File: src/rtl/traffic_pkg.sv
// Shared definitions for the vehicle signal and pedestrian crossing blocks.
// Light codes from traffic_signal and the pedestrian FSM state encoding.
package traffic_pkg;

  localparam logic [1:0] LIGHT_RED   = 2'b00;
  localparam logic [1:0] LIGHT_GREEN = 2'b01;

  typedef enum logic [1:0] {
    IDLE  = 2'b00,
    WALK  = 2'b01,
    CLEAR = 2'b10
  } ped_state_t;

  // Any code other than RED or GREEN is treated as YELLOW.
  function automatic logic is_red(input logic [1:0] code);
    return (code == LIGHT_RED);
  endfunction

endpackage

File: src/rtl/btn_sync_edge.sv
// Two-flop synchronizer for an asynchronous push button, followed by a
// single-cycle rising-edge pulse. A held button yields exactly one pulse.
module btn_sync_edge (
  input  logic clk,
  input  logic rst,
  input  logic btn,
  output logic rise
);

  logic sync1_r;
  logic sync2_r;
  logic prev_r;

  // Synchronizer chain plus the delayed copy used for edge detection.
  always_ff @(posedge clk or posedge rst) begin
    if (rst) begin
      sync1_r <= 1'b0;
      sync2_r <= 1'b0;
      prev_r  <= 1'b0;
    end else begin
      sync1_r <= btn;
      sync2_r <= sync1_r;
      prev_r  <= sync2_r;
    end
  end

  assign rise = sync2_r & ~prev_r;

endmodule

File: src/rtl/ped_crossing_ctrl.sv
// Pedestrian crossing controller: latches button requests and grants a
// WALK / flashing clearance phase at the start of a vehicle RED phase.
module ped_crossing_ctrl
  import traffic_pkg::*;
#(
  parameter int WALK_CYCLES  = 6,
  parameter int FLASH_CYCLES = 4
) (
  input  logic       clk,
  input  logic       rst,
  input  logic [1:0] light,
  input  logic       ped_btn,
  output logic       walk,
  output logic       dont_walk,
  output logic       flash_dw,
  output logic [3:0] countdown,
  output logic       req_pending
);

  localparam logic [3:0] WALK_LOAD  = 4'(WALK_CYCLES - 1);
  localparam logic [3:0] FLASH_LOAD = 4'(FLASH_CYCLES - 1);

  ped_state_t state_r;
  ped_state_t state_s;
  logic [3:0] cnt_r;
  logic [3:0] cnt_s;
  logic [1:0] light_q_r;
  logic       req_r;
  logic       req_s;
  logic       btn_rise_s;
  logic       red_entry_s;
  logic       light_red_s;
  logic       enter_walk_s;
  logic       abort_walk_s;
  logic       walk_r;
  logic       walk_s;
  logic       dont_walk_r;
  logic       dont_walk_s;
  logic       flash_r;
  logic       flash_s;
  logic [3:0] countdown_r;
  logic [3:0] countdown_s;

  btn_sync_edge u_btn (
    .clk  (clk),
    .rst  (rst),
    .btn  (ped_btn),
    .rise (btn_rise_s)
  );

  assign light_red_s = is_red(light);
  // Reset loads light_q_r with RED, so RED present at release is not an entry.
  assign red_entry_s = light_red_s && !is_red(light_q_r);

  // Next state, phase counter and request bookkeeping.
  always_comb begin
    state_s      = state_r;
    cnt_s        = cnt_r;
    enter_walk_s = 1'b0;
    abort_walk_s = 1'b0;
    case (state_r)
      IDLE: begin
        if (red_entry_s && (req_r || btn_rise_s)) begin
          state_s      = WALK;
          cnt_s        = WALK_LOAD;
          enter_walk_s = 1'b1;
        end else begin
          state_s = IDLE;
          cnt_s   = 4'd0;
        end
      end
      WALK: begin
        if (!light_red_s) begin
          state_s      = IDLE;
          cnt_s        = 4'd0;
          abort_walk_s = 1'b1;
        end else if (cnt_r == 4'd0) begin
          state_s = CLEAR;
          cnt_s   = FLASH_LOAD;
        end else begin
          cnt_s = cnt_r - 4'd1;
        end
      end
      CLEAR: begin
        if (!light_red_s || (cnt_r == 4'd0)) begin
          state_s = IDLE;
          cnt_s   = 4'd0;
        end else begin
          cnt_s = cnt_r - 4'd1;
        end
      end
      default: begin
        state_s = IDLE;
        cnt_s   = 4'd0;
      end
    endcase

    // Entering WALK consumes the request; a new press during WALK/CLEAR
    // or an aborted WALK leaves one pending for the next red.
    if (enter_walk_s) begin
      req_s = 1'b0;
    end else if (btn_rise_s || abort_walk_s) begin
      req_s = 1'b1;
    end else begin
      req_s = req_r;
    end
  end

  // Output decode from the next state so every head is driven by a flop.
  always_comb begin
    walk_s      = (state_s == WALK);
    dont_walk_s = (state_s == IDLE);
    if (state_s == CLEAR) begin
      if (state_r == CLEAR) begin
        flash_s = ~flash_r;
      end else begin
        flash_s = 1'b1;
      end
      countdown_s = cnt_s + 4'd1;
    end else begin
      flash_s     = 1'b0;
      countdown_s = 4'd0;
    end
  end

  // State, counter, request latch and registered outputs.
  always_ff @(posedge clk or posedge rst) begin
    if (rst) begin
      state_r     <= IDLE;
      cnt_r       <= 4'd0;
      light_q_r   <= LIGHT_RED;
      req_r       <= 1'b0;
      walk_r      <= 1'b0;
      dont_walk_r <= 1'b1;
      flash_r     <= 1'b0;
      countdown_r <= 4'd0;
    end else begin
      state_r     <= state_s;
      cnt_r       <= cnt_s;
      light_q_r   <= light;
      req_r       <= req_s;
      walk_r      <= walk_s;
      dont_walk_r <= dont_walk_s;
      flash_r     <= flash_s;
      countdown_r <= countdown_s;
    end
  end

  assign walk        = walk_r;
  assign dont_walk   = dont_walk_r;
  assign flash_dw    = flash_r;
  assign countdown   = countdown_r;
  assign req_pending = req_r;

endmodule

File: config.mk
export PLATFORM = ihp-sg13g2
export DESIGN_NAME = ped_crossing_ctrl
export DESIGN_NICKNAME = d
export VERILOG_FILES = /design/src/rtl/traffic_pkg.sv /design/src/rtl/btn_sync_edge.sv /design/src/rtl/ped_crossing_ctrl.sv
export SDC_FILE = /design/constraint.sdc
export NUM_CORES = 1
export LEC_CHECK = 0
export BUFFER_PORTS_ARGS = -buffer_cell sg13g2_buf_2
export CELL_PAD_IN_SITES_DETAIL_PLACEMENT = 1
export CELL_PAD_IN_SITES_GLOBAL_PLACEMENT = 1
export CORE_AREA = 18 18 81 84
export DETAILED_ROUTE_END_ITERATION = 16
export DIE_AREA = 0 0 99 102
export GPL_TIMING_DRIVEN = 0
export PLACE_DENSITY_LB_ADDON = 0.1
export REMOVE_ABC_BUFFERS = 1
export SLEW_MARGIN = 20
export SYNTH_ARGS = -nofsm -noshare
export SYNTH_HDL_FRONTEND = slang
export SYNTH_SLANG_ARGS = --single-unit
File: constraint.sdc
create_clock -name clk -period 2.13 [get_ports clk]
set_input_delay 0.213 -clock clk [delete_from_list [all_inputs] [get_ports clk]]
set_output_delay 0.213 -clock clk [all_outputs]
set_load 0.05 [all_outputs]
# After elaboration in Yosys (flattened, before gate mapping)
# Cells that the tools add are included.
[op_classes]
reduce_logical = 13
n_bitwise = 3
mux = 19
eq_ne = 4
addsub = 2
[ops]
columns = ["op", "n"]
rows = [
  ["$mux W4", 4],
  ["$pmux W4 S3", 1],
  ["$mux W1", 9],
  ["$logic_not A2 Y1", 4],
  ["$mux W2", 3],
  ["$pmux W2 S3", 1],
  ["$add A4 B1 Y4 const B", 1],
  ["$eq A2 B1 Y1 const B", 2],
  ["$eq A2 B2 Y1 const B", 2],
  ["$logic_not A4 Y1", 1],
  ["$sub A4 B1 Y4 const B", 1],
  ["$logic_or A1 B1 Y1", 3],
  ["$mux W3", 1],
  ["$logic_and A1 B1 Y1", 2],
  ["$logic_not A1 Y1", 2],
  ["$not A1 Y1", 2],
  ["$reduce_bool A2 Y1", 1],
  ["$and A1 B1 Y1", 1],
]
[totals]
out_inout_bits = 8
register_bits = 19
word_cells = 52
input_bits = 5

# Depth between registers and ports, before layout
# Gate-level depths: netlist (run 1).
[depth]
ltp_word = 8
ltp_mapped = 5
mapped_depth_nobuf = 5

# Cells and area by module
# Synthesis (run 1) repeated with hierarchy kept, for this count alone.
[unflattened]
cells_unflattened = 69
hier_area_um2 = 1382.6
[modules_own_cells]
columns = ["module", "n_inst", "cells_per_inst", "seq_area_each_um2", "area_each_um2"]
rows = [
  ["ped_crossing_ctrl", 1, 64, 734.8, 1217.5],
  ["btn_sync_edge", 1, 5, 147.0, 165.1],
]

# Worst setup path after synthesis (run 1)
# No wires, ideal clock.
[synth_path]
path_kind = "reg-to-reg"
startpoint = "register walk (netlist name)"
endpoint = "register countdown_r[2], in the netlist countdown[2]"
t_arrival_ns = 0.925
setup_time_ns = 0.122
stages_incl_launch_ff = 6
synth_period_minus_slack_ns = 1.047
path_slack_ns = 1.083
path_buffers = 0
required_ns = 2.008
path_cell_list = "dfrbpq_1 -> or4_1 -> a221oi_1 -> a21oi_1 -> nor3_2 -> nor3_1"
[synth_rtl]
columns = ["element", "line_no", "source"]
rows = [
  ["end signal: assignment", "ped_crossing_ctrl.sv:145", "countdown_r <= countdown_s;"],
  ["end: declaration", "ped_crossing_ctrl.sv:41", "logic [3:0] countdown_r;"],
]

# Worst setup path after layout (run 1)
[layout_path]
startpoint = "register state_r[1]"
endpoint = "register countdown_r[2], in the netlist countdown[2]"
[layout_between]
elab_chain_len = 5
word_cells_on_any_way = 11
classes_between = "add/sub: 1; eq/ne: 3; mux: 6; reduce/logical: 1"
[layout_rtl]
columns = ["element", "line_no", "source"]
rows = [
  ["start: declaration", "ped_crossing_ctrl.sv:23", "ped_state_t state_r;"],
  ["start signal: assignment", "ped_crossing_ctrl.sv:138", "state_r <= state_s;"],
  ["parallel branches: the longest is 4 deep, another holds $add A4 B1 Y4", "n/a", ""],
  ["$mux W4 (*)", "ped_crossing_ctrl.sv:113", "if (state_s == CLEAR) begin"],
  ["via countdown_s[2]", "ped_crossing_ctrl.sv:42", "logic [3:0] countdown_s;"],
]
# Mark *: on every way through the listed nets, which the timed path passes.
# A chain may end at the register's enable or synchronous reset.

==> summary.txt, run 1 <==
Outcome
  • Status: finished clean

Detailed routing
  • WL per Instance: 25.3 um
  • Vias per inst: 5.61
  • Initial DRT Pass Iterations: 4
  • DRC Markers: 0
  • Drt initial violations: 20
  • Drt total wl: 2.22 mm
  • Number of antenna-violating nets in the routed design: 0
  • DR vias: 494

Clocking
  • CTS buffer count: 5
  • Hold Buf Count CTS: 0
  • Worst-Skew Late Latency: 190 ps
  • Clock root buffer: buf_2
  • CTS H-Tree Depth: 2
  • Post-cts sizing count: 0
  • Number of setup buffers added after CTS: 0
  • Clk slew on worst S/H paths: 60 ps
  • CTS tree: done
  • Clock sinks: 18
  • Clk buf depth: 2

Floorplan
  • Row count: 17
  • Core Box Area: 4010 um2
  • Die Area: 10,100 um2
  • Die H: 102 um
  • Initial Utilization: 0.337
  • Die Width: 99 um
  • I/O pins: 13
  • Well tap count: 0

Logic synthesis
  • Cell count after synthesis: 67
  • Mean Syn Cell Area: 20.1 um2
  • Synth cell types: 20
  • Post-synth top area share: 0.653
  • Mapped cell area: 1350 um2
  • YS warnings: 1
  • Top cells by area, synth: dfrbpq_1, a21oi_1, nor2_1, inv_1, and2_1
  • FF+latch count, synth: 18
  • Ys flop type: dfrbpq_1
  • Post-synth top area cell: dfrbpq_1
  • Sequential area share after synthesis: 0.653

Placement
  • Quantity of I/O buffers inserted on ports: 12
  • DP Area: 1470 um2
  • Final HPWL DP: 1.71 mm
  • Routability cong.: 0.456

Layout
  • Ant. Diodes: 0
  • Register area: 882 um2
  • Filler Cells Inserted: 279
  • Nets@finish: 93
  • Most common cell after layout, fill and taps aside: dfrbpq_1
  • Area grow syn2layout: 13.3%
  • Commonest cells after routing, fill and taps aside: dfrbpq_1, buf_2, inv_1, nor2_1, a21oi_1
  • Multi-input logic area: 430 um2
  • Finished Cell Area: 1530 um2
  • Share of layout cells above drive strength 1: 0.227

STA
  • Slew headroom: 0.858
  • Fmax: 0.923 GHz
  • Final Skew: 6.05 ps
  • Setup violators final: 0
  • Tightest Pin Transition: 355 ps
  • Worst hold slack: 114 ps
  • RSZ-0062 raised after global routing: no
  • Slew Limit Fails: 0
  • Sum Neg Setup Slack: 0 ps
  • Final hold vios: 0
  • Final min period: 1080 ps
  • Max-fanout violation count: 0
  • Final period util: 0.509

Worst setup path
  • CP Capture Type: flip-flop
  • Peak fanout along the critical path: 5
  • Critical path cell sequence: or4_1 > a221oi_1 > a21oi_1 > nor3_2 > nor3_1
  • Bufs and invs on worst path: 0
  • CP peak stage delay: 250 ps
  • CP delay by family, top: compound AO/OA/AOI/OAI gates
  • Startpoint types: flip-flop
  • Slowest CP cell: a221oi_1
  • Worst EP required: 2210 ps
  • CP Data Arrival Time: 1160 ps
  • Setup CP Type: reg2reg

Pwr
  • Maximum VDD drop: 1.65 mV
  • LEAKAGE: 0.154 uW
  • PwrDens: 432 nW/um2

GRT
  • Total grt overflow: 0
  • Largest net degree at the start of global routing: 9
  • Number of global-route vias before repair: 581
  • Antenna violations before repair: 0
  • Gr usage total: 0.0355
  • First-pass GRT wire length: 3.66 mm

Min path
  • Worst hold path class: in2reg

Run
  • Max_cap viols: 0
==> flip-flops by register name, indices dropped and copies added (netlist names) <==
register and flops:
req_pending 1, cnt_r 4, countdown 4, light_q_r 2, dont_walk 1, walk 1, u_btn.sync1_r 1, flash_dw 1
u_btn.prev_r 1, u_btn.sync2_r 1, state_r 1
==> kinds of logic (layout without fill, tap and decap cells) <==
kind of cell / Yosys count / count (layout) / synth area share
AND/OR/NAND/NOR: 31 / 31 / 0.226
AO/OA/AOI/OAI: 9 / 9 / 0.0685
flip-flops: 18 / 18 / 0.653
multiplexers: 1 / 1 / 0.0134
buffers and inverters: 7 / 28 / 0.0282
XOR/XNOR: 1 / 1 / 0.0108
==> report_power, final <==
group,switching [uW],internal (uW),total [uW]
sequential,7.25,471,478
clock,74.1,49.4,124
combinational,38.0,20.7,58.6
total,119,541,660
==> final timing paths <==
kind	slack (ps)	depth (start not counted)	endpoint	start
max	1050	5	countdown[2]	state_r[1]
min reg2reg	200	0	u_btn.sync2_r	u_btn.sync1_r
min in group asynchronous	290	2	walk	rst
max reg2reg	1050	5	countdown[2]	state_r[1]
min	110	1	u_btn.sync1_r	ped_btn
max in group asynchronous	1230	4	req_pending	rst
==> synthesized netlist by cell type (2+ instances only) <==
cell type	number
dfrbpq_1	18
inv_1	7
nor2_1	6
a21oi_1	5
and2_1	4
nand2_1	4
nor2b_1	4
nor3_1	3
a221oi_1	2
and3_1	2
nand2b_1	2
o21ai_1	2
==> metal layers <==
metal | vias up | global-route usage | routed length [um]
Metal5 | - | 0 | 0
Metal2 | 215 | 0.0870 | 1220
Metal4 | 0 | 0 | 0
Metal3 | 0 | 0.0576 | 1010
Metal1 | 279 | - | -
==> layout make-up <==
type	instances	area share
Clock buffer	5	0.0297
Clock inverter	2	0.00712
Inverter	7	0.0249
Multi-Input combinational cell	42	0.281
Sequential cell	18	0.577
Timing Repair Buffer	14	0.0807
==> metrics by stage <==
| step | total power [uW] | worst slack (ps) | instances | util |
|---|---|---|---|---|
| finish | 660 | 1050 | 88 | 0.381 |
| CTS | 665 | 1020 | 88 | 0.381 |
| floorplan | 526 | 1080 | 67 | - |
| global route | 684 | 917 | 88 | 0.381 |
| global placement | 543 | 945 | 79 | 0.364 |
| detailed placement | 545 | 934 | 81 | 0.367 |
Power figures use the tool's default switching activity.
==> inputs of run 2 (changes only) <==
Clock period 2.13 ns to 1 ns, I/O delays scaled along.
==> run 2 against run 1 <==
  * First-iteration DRC count up 65%
  * Core utilization up 4.8 points
  * Fmax up 8.7%
  * Final cell count up 17%
  * Global-route usage up 0.33 points
  * Critical path depth unchanged
  * Sequential share of layout area down 6.0 points
  * Critical endpoint unchanged
==> summary.txt, run 2 (same netlist as run 1, synthesis figures left out) <==
Floorplan
  • Die Area: 10,100 um2
  • Well tap count: 0
  • I/O pins: 13
  • Core Box Area: 4010 um2
  • Initial Utilization: 0.337
  • Die Width: 99 um
  • Die H: 102 um
  • Row count: 17

Placement
  • Quantity of I/O buffers inserted on ports: 12
  • DP Area: 1470 um2
  • Final HPWL DP: 1.71 mm
  • DP Worst Slack: -98.3 ps
  • Cells after DPL: 81
  • Routability cong.: 0.456

GRT
  • First-pass GRT wire length: 3.99 mm
  • Antenna violations before repair: 0
  • Gr usage total: 0.0388
  • Total grt overflow: 0
  • Largest net degree at the start of global routing: 9
  • Number of global-route vias before repair: 623

Layout
  • Nets@finish: 108
  • Commonest cells after routing, fill and taps aside: buf_2, dfrbpq_1, buf_1, inv_1
  • Ant. Diodes: 0
  • Share of layout cells above drive strength 1: 0.369
  • Finished Cell Area: 1720 um2
  • Most common cell after layout, fill and taps aside: buf_2
  • Post-route insts no fill: 103
  • Area grow syn2layout: 27.4%

Worst setup path
  • Startpoint types: flip-flop
  • Worst EP required: 1080 ps
  • CP Capture Type: flip-flop
  • CP Data Arrival Time: 1070 ps
  • Peak fanout along the critical path: 4
  • Setup CP Type: reg2reg

STA
  • Tightest Pin Transition: 254 ps
  • Setup violators final: 0
  • Fmax: 1.00 GHz
  • Final min period: 997 ps
  • RSZ-0062 raised after global routing: yes
  • Setup ws final: 3.32 ps
  • Slew headroom: 0.899
  • Max-fanout violation count: 0
  • Slew Limit Fails: 0
  • Worst hold slack: 186 ps
  • Sum Neg Setup Slack: 0 ps
  • Final period util: 0.997
  • Final hold vios: 0
  • Final Skew: 4.10 ps

Detailed routing
  • Initial DRT Pass Iterations: 3
  • Metal3 WL post-DR: 1.11 mm
  • Number of antenna-violating nets in the routed design: 0
  • Metal2 Routed Length: 1.40 mm
  • Drt initial violations: 33
  • DRC Markers: 0
  • Vias per inst: 5.50
  • Drt total wl: 2.54 mm
  • WL per Instance: 24.7 um
  • WL Metal4: 34 um
  • DR vias: 567

Clocking
  • Worst-Skew Late Latency: 190 ps
  • CTS tree: done
  • Clock sinks: 18
  • Clk buf depth: 2
  • Clk slew on worst S/H paths: 60 ps
  • CTS buffer count: 5
  • Clock root buffer: buf_2
  • CTS H-Tree Depth: 2

Outcome
  • Status: finished clean

Pwr
  • Maximum VDD drop: 5.78 mV
  • PwrDens: 838 nW/um2
  • LEAKAGE: 0.142 uW

Run
  • Max_cap viols: 0

Min path
  • Worst hold path class: in2async
-- run 2: cell count changes in the layout (fill, tap and decap cells not counted), moves of 3 or more --
cell,previous run,this run
buf_2,17,21
dfrbpq_1,18,14
dfrbpq_2,0,4
a21oi_2,0,3
a21oi_1,5,2
dlygate4sd3_1,0,3
buf_1,2,10
-- run 2: stage by stage --
step	power [uW]	utilization
after floorplan	1120	-
after global placement	1160	0.364
after detailed placement	1160	0.367
after CTS	1430	0.404
after global routing	1500	0.429
final	1440	0.429
-- run 2: worst max-delay path, cell delays in order, from the launching register on --
cell and delay (ps):
dfrbpq_2 200, buf_1 100, nor2_2 110, mux2_1 210
a221oi_1 210, nor3_2 60
-- run 2: layer usage --
metal | track usage | vias up | part of all wire
Metal1 | - | 309 | -
Metal2 | 0.0969 | 252 | 0.55
Metal3 | 0.0617 | 6 | 0.44
Metal4 | 0 | 0 | 0.013
Metal5 | 0 | - | 0
-- run 2: area by class of cell --
type | count | area [um2]
clock buffers | 5 | 45.4
clock inverters | 2 | 10.9
fillers | 281 | 2290
inverters | 7 | 39.9
multi-input cells | 42 | 468
flip-flops and latches | 18 | 889
repair buffers | 29 | 267
-- run 2: path summary, 6_finish.rpt --
kind,from,endpoint,slack [ps],cells after the start
hold reg to reg,u_btn.sync1_r,u_btn.sync2_r,200,0
max in group asynchronous,rst,req_pending,220,4
min in group clk,light[1],cnt_r[3],190,4
setup reg to reg,cnt_r[1],countdown[2],3,5
hold / removal,rst,walk,190,2
setup / recovery,cnt_r[1],countdown[2],3,5
-- run 2: timing repair --
action,4_1_cts,5_1_grt
setup buffers,4,8
setup endpoints to repair,2,7
endpoints found under the hold margin,3,0
pin swaps,1,2
hold buffers,3,0
gates resized for setup,4,13
-- run 2: where the power goes --
part | switching [uW] | internal (uW)
clock | 155 | 105
combinational | 93.0 | 66.5
sequential | 15.4 | 1010
total | 264 | 1180
